[src/rtl/mesm6_defines.sv]
// MESM-6 core constants: bus arbiter state encoding,
// access timeout default and wait counter width.
package mesm6_defines;

   typedef enum logic [1:0] {
      ST_IDLE,
      ST_D_ACC,
      ST_I_ACC,
      ST_RESP
   } arb_state_t;

   localparam int unsigned TIMEOUT_DEF = 255;
   localparam int CNT_W = 10;

endpackage

[src/rtl/mesm6_busarb.sv]
// MESM-6 memory arbiter: shares one single-port memory
// between the instruction and data buses, data first.
module mesm6_busarb
   import mesm6_defines::*;
#(
   parameter int unsigned TIMEOUT = TIMEOUT_DEF
) (
   input  logic        clk,
   input  logic        reset,
   input  logic        ibus_fetch,
   input  logic [14:0] ibus_addr,
   output logic [47:0] ibus_input,
   output logic        ibus_done,
   input  logic        dbus_read,
   input  logic        dbus_write,
   input  logic [14:0] dbus_addr,
   input  logic [47:0] dbus_output,
   output logic [47:0] dbus_input,
   output logic        dbus_done,
   output logic        mem_req,
   output logic        mem_we,
   output logic [14:0] mem_addr,
   output logic [47:0] mem_wdata,
   input  logic [47:0] mem_rdata,
   input  logic        mem_ready,
   output logic        bus_err
);

   arb_state_t       state, state_nx;
   logic [CNT_W-1:0] cnt;
   logic             abort;
   logic             d_srv, i_srv;
   logic [47:0]      dbuf, ibuf;
   logic             tmo, acc_done;
   logic [47:0]      rdata;

   // A timed-out access completes with zero read data.
   assign tmo      = !mem_ready && (cnt == CNT_W'(TIMEOUT));
   assign acc_done = mem_ready || tmo;
   assign rdata    = tmo ? 48'd0 : mem_rdata;

   always_ff @(posedge clk) begin
      if (reset) begin
         state <= ST_IDLE;
         cnt   <= '0;
         abort <= 1'b0;
         d_srv <= 1'b0;
         i_srv <= 1'b0;
         dbuf  <= '0;
         ibuf  <= '0;
      end else begin
         state <= state_nx;
         unique case (state)
            ST_IDLE: begin
               cnt   <= '0;
               abort <= 1'b0;
               d_srv <= dbus_read | dbus_write;
               i_srv <= ibus_fetch & ~(dbus_read | dbus_write);
            end
            ST_D_ACC: begin
               if (acc_done) begin
                  cnt <= '0;
                  if (tmo)
                     abort <= 1'b1;
                  if (!dbus_write)
                     dbuf <= rdata;
                  if (ibus_fetch)
                     i_srv <= 1'b1;
               end else begin
                  cnt <= cnt + 1'b1;
               end
            end
            ST_I_ACC: begin
               if (acc_done) begin
                  if (tmo)
                     abort <= 1'b1;
                  ibuf <= rdata;
               end else begin
                  cnt <= cnt + 1'b1;
               end
            end
            ST_RESP: begin
            end
         endcase
      end
   end

   always_comb begin
      state_nx  = state;
      mem_req   = 1'b0;
      mem_we    = 1'b0;
      mem_addr  = '0;
      mem_wdata = '0;
      unique case (state)
         ST_IDLE: begin
            if (dbus_read || dbus_write)
               state_nx = ST_D_ACC;
            else if (ibus_fetch)
               state_nx = ST_I_ACC;
         end
         ST_D_ACC: begin
            mem_req   = 1'b1;
            mem_we    = dbus_write;
            mem_addr  = dbus_addr;
            mem_wdata = dbus_output;
            if (acc_done)
               state_nx = ibus_fetch ? ST_I_ACC : ST_RESP;
         end
         ST_I_ACC: begin
            mem_req  = 1'b1;
            mem_addr = ibus_addr;
            if (acc_done)
               state_nx = ST_RESP;
         end
         ST_RESP: begin
            state_nx = ST_IDLE;
         end
      endcase
   end

   assign dbus_done  = (state == ST_RESP) && d_srv;
   assign ibus_done  = (state == ST_RESP) && i_srv;
   assign bus_err    = (state == ST_RESP) && abort;
   assign dbus_input = dbuf;
   assign ibus_input = ibuf;

endmodule
[config.mk]
export PLATFORM = asap7
export DESIGN_NAME = mesm6_busarb
export DESIGN_NICKNAME = d
export VERILOG_FILES = /design/src/rtl/mesm6_defines.sv /design/src/rtl/mesm6_busarb.sv
export SDC_FILE = /design/constraint.sdc
export NUM_CORES = 1
export LEC_CHECK = 0
export BUFFER_PORTS_ARGS = -buffer_cell BUFx2_ASAP7_75t_R
export CAP_MARGIN = 20
export CORE_ASPECT_RATIO = 1.75
export CORE_MARGIN = 0.5
export CORE_UTILIZATION = 45
export CORNER = BC
export CTS_BUF_LIST = BUFx8_ASAP7_75t_R
export CTS_CLUSTER_SIZE = 40
export DETAILED_ROUTE_END_ITERATION = 6
export PLACE_DENSITY_LB_ADDON = 0.25
export SYNTH_ARGS = -nofsm -noshare
export SYNTH_HDL_FRONTEND = slang
export SYNTH_SLANG_ARGS = --single-unit
[constraint.sdc]
# times in ps, capacitances in fF
create_clock -name clk -period 370 [get_ports clk]
set_input_delay 92.5 -clock clk [delete_from_list [all_inputs] [get_ports clk]]
set_output_delay 92.5 -clock clk [all_outputs]
set_load 0.5 [all_outputs]
After elaboration in Yosys (flattened, before gate mapping)
Cells that the tools add are included.

Bits in registers: 111. Input port bits: 132. Word-level logic and storage cells: 61.

$add $sub $neg: 1. Equality and inequality tests: 11. Muxes and demuxes: 20. Bitwise operators: 4. Reductions and logical operators: 18.

Operator list (number): 48-bit two-way mux (2); 10-bit case mux with 3 select lines (1); 15-bit case mux with 2 select lines (1); 10-bit two-way mux (2); 3-bit AND reduction (4); 10-bit by 1-bit adder with 10-bit output, second input constant (1); 10-bit by 8-bit equality test with 1-bit output, second input constant (1); 2-bit two-way mux (4); 2-bit != test, second input constant (4); 2-bit case mux with 4 select lines (1); 1-bit two-way mux (7); 2-bit equality test, second input constant (2); 1-bit logical AND (4); 2-bit by 1-bit != test with 1-bit output, second input constant (2); 1-bit case mux with 2 select lines (2); 2-bit AND reduction (2); 2-bit nonzero test (2); 3-bit != test, second input constant (1); 3-bit nonzero test (1); 2-bit by 1-bit equality test with 1-bit output, second input constant (1); 2-bit logical NOT (1); 1-bit logical OR (2); 1-bit inverter (2); 2-bit OR reduction (1); 3 further kinds (3).

Depth between registers and ports, before layout
Gate-level depths: netlist (run 1).

Depth in word-level cells: 5. Gate-level depth with buffers: 7. Depth with buffers taken out: 5.

Least setup slack after synthesis (run 1)
No wires, ideal clock.

Path type: input -> register. Start point: input mem_ready. End point: register dbuf[34] (netlist: dbus_input[34]). Library setup time: 6.0 ps. Arrival: 230.0 ps. Required time: 364.0 ps. Slack: 134.0 ps. Stages: 7. Buffers on the path: 2. Cell sequence: INVx1 > OA31x2 > OR4x2 > BUFx6f > BUFx12f > AO32x1 > AND2x4.

Longest elaborated chain between the ends: 4.

RTL lines: from (decl) (line mesm6_busarb.sv:25) `input logic mem_ready,`; 1-bit logical NOT (line mesm6_busarb.sv:38) `assign tmo = !mem_ready && (cnt == CNT_W'(TIMEOUT));`; 1-bit logical AND (line mesm6_busarb.sv:38); 1-bit logical OR (line mesm6_busarb.sv:39) `assign acc_done = mem_ready || tmo;`; 3-bit AND reduction (no line); to (signal assigned) (line mesm6_busarb.sv:66) `dbuf <= rdata;`; to (decl) (line mesm6_busarb.sv:33) `logic [47:0] dbuf, ibuf;`.

Several ways; a longest one is shown, not always the timed one. A chain may end at the register's enable or synchronous reset.

Worst setup path after layout (run 1)
Start point: register state[0]. End point: output mem_wdata[41].

Longest elaborated chain between the ends: 2.

RTL lines: from (decl) (line mesm6_busarb.sv:29) `arb_state_t state, state_nx;`; from (signal assigned) (line mesm6_busarb.sv:52) `state <= state_nx;`; 2-bit by 1-bit equality test with 1-bit output (line mesm6_busarb.sv:94) `unique case (state)`; 48-bit two-way mux (line mesm6_busarb.sv:94); to (decl) (line mesm6_busarb.sv:23) `output logic [47:0] mem_wdata,`.

No other way between the ends.

==> run metrics, run 1 <==
clk sinks between 100 and 150; DR WL/cell slightly below 2 um; Antenna Cells 0; Die ar. 187 um2; Reg2Reg Depth 6; DR vias/cell 6.73; Reg-to-Reg End dbus_input[47]; post_cts resized 0; CTS Root Cell BUFx8; Max Fclk about 3000 MHz; first-pass GRT wire length 2880 um; syn_area_per_cell 0.133 um2; worst path cell trace INVx1 > BUFx3 > AND3x1 > BUFx2; Overall Global Routing Usage 0.118; DRT iter0 DRCs roughly 160; Syn Inst Count approximately 540; endpoints failing setup 0; status complete, no violations; total gr overflow 0; TritonCTS Buffers 9; port buffer count 295; CTS HTree Levels 3; Max VDD drop 0.00409 V; nets 939; Post-Layout Cell Count between 900 and 1,000; First-pass DRT Iterations 4; CP startpoint kind register; arrival time of the worst setup path 237 ps; Tcrit/Tclk final 0.890; final setup TNS 0 ps; die height 17.7 um; GP Congestion roughly 0.62; fill cell count 865; grt M3 use 0.251; Routed Antenna Nets 0; Post-Route WL 1850 um; DRC viols 0; FF+latch count, synth 111; Top FF cell, synth DFFHQNx1; IO Count 296; CTS max path bufs 2; M4 usage in global routing 0.0452; Worst path slowest cell DFFHQNx1; total number of vias 6,282; slowest stage delay, CP around 66 ps; post-CTS setup repair buffer count 0; ys async rst share 0; CP startpoint state[0]; M2 GRT Util 0.232; Core Area between 150 and 200 um2; distinct cell type count after synthesis 29; CP Depth 4; Clk pin slew, worst setup/hold paths 16 ps; slew margin rel. 0.591; CP delay by family, top buffers and inverters; share of cells above drive strength 1 0.483; kind of critical path register to output pin; reg2reg setup slack 95 ps; Req. time, crit path about 280 ps; Max Cap Viol 0; Synth Net Count slightly below 700; most common cell after layout, fill and taps aside BUFx2; final core utilization 0.616; Critical path buffers and inverters 3; area grow syn2layout 34.1%; die width 10.6 um; CTS hold repair buffers 0; worst hold start d_srv; Most Crowded Layer GR M3; DP Cell Count 918; Final Max Slew Viols 0; Seq/Total Area, Yosys 0.450; Clock Skew 2.98 ps; r2r startpoint state[0]; P_leak 0.0601 uW; Initial Util 0.460; yosys warns 1; Post-Syn Area just over 70 um2; pwr dens 11,400 nW/um2; RSZ-0062 raised after global routing no; HP Class register to register; capture point of the worst path mem_wdata[41]; minimum clock period 329 ps; Final Hold Fails 0; Slew @ Worst Pin ~130 ps; # rows 61; most frequent cells in the layout 295 x BUFx2, 111 x DFFHQNx1, 106 x INVx1, 63 x AO22x1, 57 x AND3x1; Crit Path Max Fanout 54; pin count of the biggest net entering global routing 55; Clock Latency Late Sink 43 ps; CTS tree done; CP Capture Type output pin; vias in the first global route 6,116; dpl hpwl 1450 um
[worst reg2reg max path, stage by stage (launching register included)]
cell and delay, ps:
DFFHQNx1 66, INVx1 22, BUFx3 39, AND3x1 61, BUFx6f 31, AO32x1 34, AND2x4 15
[synth_stat cells (2+ instances only)]
library cell	n	area [um2]
AND2x4	20	2.92
AO22x2	4	0.583
NAND2x1	5	0.437
OR4x1	2	0.204
OR2x2	3	0.262
OR3x1	5	0.437
AO21x1	4	0.350
OAI21x1	7	0.816
BUFx2	42	3.06
INVx1	106	4.64
AO32x1	49	5.72
OA211x2	8	0.933
AO22x1	63	8.27
BUFx3	2	0.175
AND2x2	34	2.97
AND3x1	57	4.99
NOR2x1	5	0.437
DFFHQNx1	111	32.4
BUFx12f	2	0.525
AOI211x1	2	0.350
AOI21x1	2	0.233
OR4x2	2	0.233
[report_power, final]
part           switching, uW  internal [uW]
sequential              15.0            491
clock                    179            139
combinational            129            145
[cell type report]
type | count | area, um2 | area share
tap | 122 | 3.56 | 0.0369
multi-input combinational | 278 | 31.0 | 0.322
sequential | 111 | 32.4 | 0.336
clock inverter | 6 | 0.904 | 0.00937
timing repair buffer | 301 | 22.2 | 0.230
inverter | 106 | 4.64 | 0.0481
clock buffer | 10 | 1.75 | 0.0181
[flip-flops by register name (all words and copies together) (netlist names)]
name,flops
dbus_input,48
ibus_input,48
cnt,10
state,2
abort,1
d_srv,1
i_srv,1
[worst min path at each step]
| stage | endpoint | depth (start not counted) |
|---|---|---|
| floorplan | d_srv | 1 |
| global placement | d_srv | 1 |
| detailed placement | d_srv | 1 |
| CTS | d_srv | 1 |
| global route | d_srv | 1 |
| finish | d_srv | 1 |
[metrics by stage]
step | total power, uW | area (um2) | setup WS, ps | hold WS [ps]
5_1_grt | 1120 | 96.4 | 37.4 | 42.8
3_5_place_dp | 796 | 93.8 | 84.9 | 41.7
4_1_cts | 1100 | 96.4 | 52.3 | 42.7
3_3_place_gp | 793 | 93.8 | 86.5 | 41.8
2_1_floorplan | 694 | 71.9 | 134 | 40.3
6_report | 1100 | 96.4 | 40.8 | 42.7
[cells by family (layout without fill, tap and decap cells)]
kind of cell | after synthesis | in the layout | synth area share
XOR/XNOR | 1 | 1 | 0.00223
AO/OA/AOI/OAI | 141 | 141 | 0.244
buffers and inverters | 153 | 423 | 0.119
flip-flops | 111 | 111 | 0.450
AND/OR/NAND/NOR | 136 | 136 | 0.185
[metal layers]
| layer | wire length (um) | part of all wire |
|---|---|---|
| M2 | 588 | 0.32 |
| M3 | 942 | 0.51 |
| M4 | 211 | 0.11 |
| M5 | 110 | 0.059 |
| M6 | 0 | 0 |
| M7 | 0 | 0 |
Note: power is estimated with default switching activity, not from simulation.
==> run 2: changes to the inputs <==
--- a/config.mk
+++ b/config.mk
@@ -9,7 +9,7 @@
 export CAP_MARGIN = 20
 export CORE_ASPECT_RATIO = 1.75
 export CORE_MARGIN = 0.5
-export CORE_UTILIZATION = 45
+export CORE_UTILIZATION = 40
 export CORNER = BC
 export CTS_BUF_LIST = BUFx8_ASAP7_75t_R
 export CTS_CLUSTER_SIZE = 40
@@ -18,3 +18,4 @@
 export SYNTH_ARGS = -nofsm -noshare
 export SYNTH_HDL_FRONTEND = slang
 export SYNTH_SLANG_ARGS = --single-unit
+export TNS_END_PERCENT = 1
==> run metrics, run 2 (same netlist as run 1, synthesis figures left out) <==
port buffer count 295 (unchanged); Slew @ Worst Pin 131 ps (about the same); DRT iter0 DRCs 115 (was 164); die width 11.1 um (was 10.6 um); DR vias/cell 6.45 (was 6.73); pin count of the biggest net entering global routing 55 (unchanged); CTS hold repair buffers 0 (unchanged); Antenna Cells 0 (unchanged); final core utilization 0.546 (was 0.616); slew margin rel. 0.592 (was 0.591); endpoints failing setup 0 (unchanged); # rows 65 (was 61); most frequent cells in the layout 295 x BUFx2, 111 x DFFHQNx1, 109 x INVx1, 63 x AO22x1, 57 x AND3x1 (was 295 x BUFx2, 111 x DFFHQNx1, 106 x INVx1, 63 x AO22x1, 57 x AND3x1); HP Class register to register (unchanged); final setup TNS 0 ps (unchanged); GP Congestion 0.631 (was 0.619); Tcrit/Tclk final 0.878 (was 0.890); status complete, no violations (unchanged); Routed Antenna Nets 0 (unchanged); CP delay by family, top buffers and inverters (unchanged); DR WL M4 172 um (was 211 um); capture point of the worst path mem_wdata[18] (was mem_wdata[41]); Critical path buffers and inverters 3 (unchanged); vias in the first global route 6,113 (was 6,116); clk sinks 111 (unchanged); r2r startpoint state[0] (unchanged); tightest hold margin 42.8 ps (was 42.7 ps); worst path cell trace INVx1 > BUFx3 > AND3x1 > BUFx2 (unchanged); post_cts resized 0 (unchanged); Reg-to-Reg End dbus_input[43] (was dbus_input[47]); Overall Global Routing Usage 0.106 (was 0.118); CTS HTree Levels 3 (unchanged); Crit Path Max Fanout 54 (unchanged); CTS Root Cell BUFx8 (unchanged); M3 WL 948 um (was 942 um); Final Hold Fails 0 (unchanged); kind of critical path register to output pin (unchanged); Max VDD drop 0.00484 V (was 0.00409 V); Worst path slowest cell DFFHQNx1 (unchanged); DR WL/cell 1.94 um (was 1.98 um); P_leak 0.0595 uW (was 0.0601 uW); dpl hpwl 1430 um (was 1450 um); nets 940 (was 939); WL M2 560 um (was 588 um); total number of vias 6,083 (was 6,282); design area 96.2 um2 (was 96.4 um2); Clock Latency Late Sink 42 ps (was 43 ps); Core Area 176 um2 (was 157 um2); Die ar. 209 um2 (was 187 um2); Final Total Pwr 1070 uW (was 1100 uW); post-CTS setup repair buffer count 0 (unchanged); CTS max path bufs 2 (unchanged); slowest stage delay, CP 67 ps (was 66 ps); DRC viols 0 (unchanged); Reg2Reg Depth 6 (unchanged); Max Cap Viol 0 (unchanged); Reg area 32.4 um2 (unchanged); Post-Route WL 1830 um (was 1850 um); die height 18.7 um (was 17.7 um); fill cell count 948 (was 865); Final Max Slew Viols 0 (unchanged); first-pass GRT wire length 2840 um (was 2880 um); IO Count 296 (unchanged); CP Depth 4 (unchanged); pwr dens 11,100 nW/um2 (was 11,400 nW/um2); share of cells above drive strength 1 0.480 (was 0.483); area grow syn2layout 33.7% (was 34.1%); most common cell after layout, fill and taps aside BUFx2 (unchanged); Initial Util 0.408 (was 0.460); area of the multi-input gates 31.0 um2 (unchanged); Max Fclk 3080 MHz (was 3040 MHz); reg2reg setup slack 96 ps (was 95 ps); minimum clock period 325 ps (was 329 ps); Req. time, crit path 278 ps (about the same); CTS tree done (unchanged); CP Capture Type output pin (unchanged); CP startpoint state[0] (unchanged); Clock Skew 3.07 ps (was 2.98 ps); Placement Cell Area 93.9 um2 (was 93.8 um2); total gr overflow 0 (unchanged); Clk pin slew, worst setup/hold paths 16 ps (about the same); CP startpoint kind register (unchanged); TritonCTS Buffers 9 (unchanged); First-pass DRT Iterations 3 (was 4); arrival time of the worst setup path 232 ps (was 237 ps); RSZ-0062 raised after global routing no (unchanged)
[run 2: cell types whose count changed in the layout (fill, tap and decap cells not counted), moves of 2 or more]
cell and delta:
BUFx3 +4, INVx1 +3, INVx6 -2, BUFx6f -3
[run 2: metal layers]
layer  vias to the layer above  part of all wire  track usage
M1                        2400                 -            -
M2                        3092              0.31        0.184
M3                         438              0.52        0.233
M4                         153             0.094       0.0403
M5                           0             0.083       0.0541
M6                           0                 0            0
M7                           -                 0            0
[run 2: worst min-delay path by stage]
stage                     cells past startpoint   from     to  slack [ps]
after floorplan                               1  d_srv  d_srv          40
after global placement                        1  d_srv  d_srv          42
after detailed placement                      1  d_srv  d_srv          42
after CTS                                     1  d_srv  d_srv          43
after global routing                          1  d_srv  d_srv          45
final                                         1  d_srv  d_srv          43
[run 2: layout make-up]
| cell class | count | share of cell area |
|---|---|---|
| inverters | 106 | 0.0482 |
| clock inverters | 5 | 0.00318 |
| multi-input cells | 278 | 0.323 |
| repair buffers | 302 | 0.230 |
| clock buffers | 11 | 0.0200 |
| flip-flops and latches | 111 | 0.337 |
| well taps | 130 | 0.0394 |
[run 2: power breakdown]
part	switching, uW	total (uW)	leakage (uW)	internal [uW]
sequential	15.4	508	0.0182	492
combinational	128	273	0.0394	144
clock	149	289	0.00185	140
[run 2: stage by stage]
stage,setup WS (ps),instances
after floorplan,134,542
after global placement,85.4,927
after detailed placement,81.7,927
after CTS,52.3,943
after global routing,41.4,943
final,45.3,943
==> run 3: changes to the inputs <==
--- a/config.mk
+++ b/config.mk
@@ -11,9 +11,10 @@
 export CORE_MARGIN = 0.5
 export CORE_UTILIZATION = 40
 export CORNER = BC
-export CTS_BUF_LIST = BUFx8_ASAP7_75t_R
+export CTS_BUF_LIST = BUFx4_ASAP7_75t_R BUFx8_ASAP7_75t_R BUFx16f_ASAP7_75t_R
 export CTS_CLUSTER_SIZE = 40
 export DETAILED_ROUTE_END_ITERATION = 6
+export HOLD_SLACK_MARGIN = 5.0
 export PLACE_DENSITY_LB_ADDON = 0.25
 export SYNTH_ARGS = -nofsm -noshare
 export SYNTH_HDL_FRONTEND = slang
==> constraint.sdc (replaced) <==
# times in ps, capacitances in fF
create_clock -name clk -period 300 [get_ports clk]
set_input_delay 75 -clock clk [delete_from_list [all_inputs] [get_ports clk]]
set_output_delay 75 -clock clk [all_outputs]
set_load 0.5 [all_outputs]
==> run metrics, run 3 (same netlist as run 1, synthesis figures left out) <==
status complete, no violations (unchanged); r2r startpoint cnt[0] (was state[0]); clk sinks 111 (unchanged); port buffer count 295 (unchanged); most frequent cells in the layout 295 x BUFx2, 111 x DFFHQNx1, 106 x INVx1, 63 x AO22x1, 57 x AND3x1 (was 295 x BUFx2, 111 x DFFHQNx1, 109 x INVx1, 63 x AO22x1, 57 x AND3x1); dpl hpwl 1460 um (was 1430 um); First-pass DRT Iterations 4 (was 3); Crit Path Max Fanout 49 (was 54); Final Max Slew Viols 0 (unchanged); CP Capture Type output pin (unchanged); Final Hold Fails 0 (unchanged); slew margin rel. 0.638 (was 0.592); Post-Layout Cell Count 945 (was 943); post_cts resized 0 (unchanged); fill cell count 940 (was 948); Initial Util 0.408 (unchanged); Clock Skew 4.12 ps (was 3.07 ps); total number of vias 6,169 (was 6,083); DP Cell Count 930 (was 927); Max Fclk about 3500 MHz; RSZ-0062 raised after global routing no (unchanged); P_leak 0.0599 uW (was 0.0595 uW); Max VDD drop 0.00481 V (was 0.00484 V); Reg2Reg Depth 5 (was 6); pin count of the biggest net entering global routing 51 (was 55); slowest stage delay, CP 45 ps (was 67 ps); HP Class input pin to register (was register to register); Slew @ Worst Pin 116 ps (was 131 ps); Clk pin slew, worst setup/hold paths 22 ps (was 16 ps); Antenna Cells 0 (unchanged); Post-Route WL 1840 um (was 1830 um); die height 18.7 um (unchanged); area grow syn2layout 34.1% (was 33.7%); kind of critical path register to output pin (unchanged); DP Worst Slack 32.1 ps (was 81.7 ps); GP Congestion 0.628 (was 0.631); capture point of the worst path mem_wdata[18] (unchanged); Tcrit/Tclk final 0.952; Req. time, crit path 225 ps (was 278 ps); CTS max path bufs 2 (unchanged); area of the multi-input gates 31.0 um2 (unchanged); Core Area 176 um2 (unchanged); Die ar. 209 um2 (unchanged); CTS Root Cell BUFx4 (was BUFx8); reg2reg setup slack 33 ps (was 96 ps); die width 11.1 um (unchanged); first-pass GRT wire length 2830 um (was 2840 um); CTS tree done (unchanged); CP startpoint kind register (unchanged); TritonCTS Buffers 9 (unchanged); # rows 65 (unchanged); IO Count 296 (unchanged); design area 96.4 um2 (was 96.2 um2); minimum clock period 286 ps; Overall Global Routing Usage 0.106 (about the same); worst path cell trace INVx1 > BUFx3 > AND3x1 > BUFx2 (unchanged); Placement Cell Area 94.3 um2 (was 93.9 um2); final setup TNS 0 ps (unchanged); CTS HTree Levels 3 (unchanged); most common cell after layout, fill and taps aside BUFx2 (unchanged); Reg-to-Reg End dbus_input[3] (was dbus_input[43]); nets 943 (was 940); share of cells above drive strength 1 0.485 (was 0.480); Reg area 32.4 um2 (unchanged); arrival time of the worst setup path 211 ps (was 232 ps); Max Cap Viol 0 (unchanged); Routed Antenna Nets 0 (unchanged); Clock Latency Late Sink 50 ps (was 42 ps); CP startpoint state[0] (unchanged); setup slack after layout 14.4 ps (was 45.3 ps); DR vias/cell 6.53 (was 6.45); DRT iter0 DRCs 104 (was 115); post-CTS setup repair buffer count 0 (unchanged); DRC viols 0 (unchanged); CTS hold repair buffers 0 (unchanged); vias in the first global route 6,231 (was 6,113); Worst path slowest cell BUFx3 (was DFFHQNx1); DR WL/cell 1.95 um (was 1.94 um); pwr dens 13,700 nW/um2 (was 11,100 nW/um2); endpoints failing setup 0 (unchanged); total gr overflow 0 (unchanged)
[run 3: metrics by stage]
stage | utilization | total power [uW] | hold WS (ps)
after floorplan | - | 856 | 40.3
after global placement | 0.535 | 981 | 42.1
after detailed placement | 0.535 | 985 | 41.6
after CTS | 0.547 | 1330 | 35.4
after global routing | 0.547 | 1360 | 34.2
final | 0.547 | 1320 | 36.9
[run 3: worst min-delay path by stage]
stage | startpoint | to | slack, ps | cells after the start
after floorplan | d_srv | d_srv | 40 | 1
after global placement | d_srv | d_srv | 42 | 1
after detailed placement | d_srv | d_srv | 42 | 1
after CTS | reset | state[0] | 35 | 2
after global routing | reset | state[0] | 34 | 2
final | reset | state[0] | 37 | 2
[run 3: where the power goes]
group | internal [uW] | leakage [uW] | total, uW | switching, uW
combinational | 180 | 0.0398 | 347 | 167
clock | 184 | 0.00187 | 362 | 178
sequential | 603 | 0.0182 | 614 | 11.0
total | 968 | 0.0599 | 1320 | 355
[run 3: layer usage]
metal | part of all wire | GRT usage | wire length (um)
M2 | 0.31 | 0.186 | 566
M3 | 0.52 | 0.235 | 951
M4 | 0.10 | 0.0401 | 183
M5 | 0.075 | 0.0513 | 138
M6 | 0 | 0 | 0
M7 | 0 | 0 | 0
[run 3: final cells by class]
| class | count | area share |
|---|---|---|
| sequential | 111 | 0.336 |
| clock buffer | 15 | 0.0227 |
| inverter | 106 | 0.0481 |
| timing repair buffer | 305 | 0.233 |
| tap | 130 | 0.0393 |
| multi-input combinational | 278 | 0.322 |
[run 3: critical path: cells and delay by family (launching register included)]
kind | cells | cell delay (ps)
flip-flops | 1 | 40
buffers and inverters | 3 | 81
AND/OR/NAND/NOR | 1 | 27
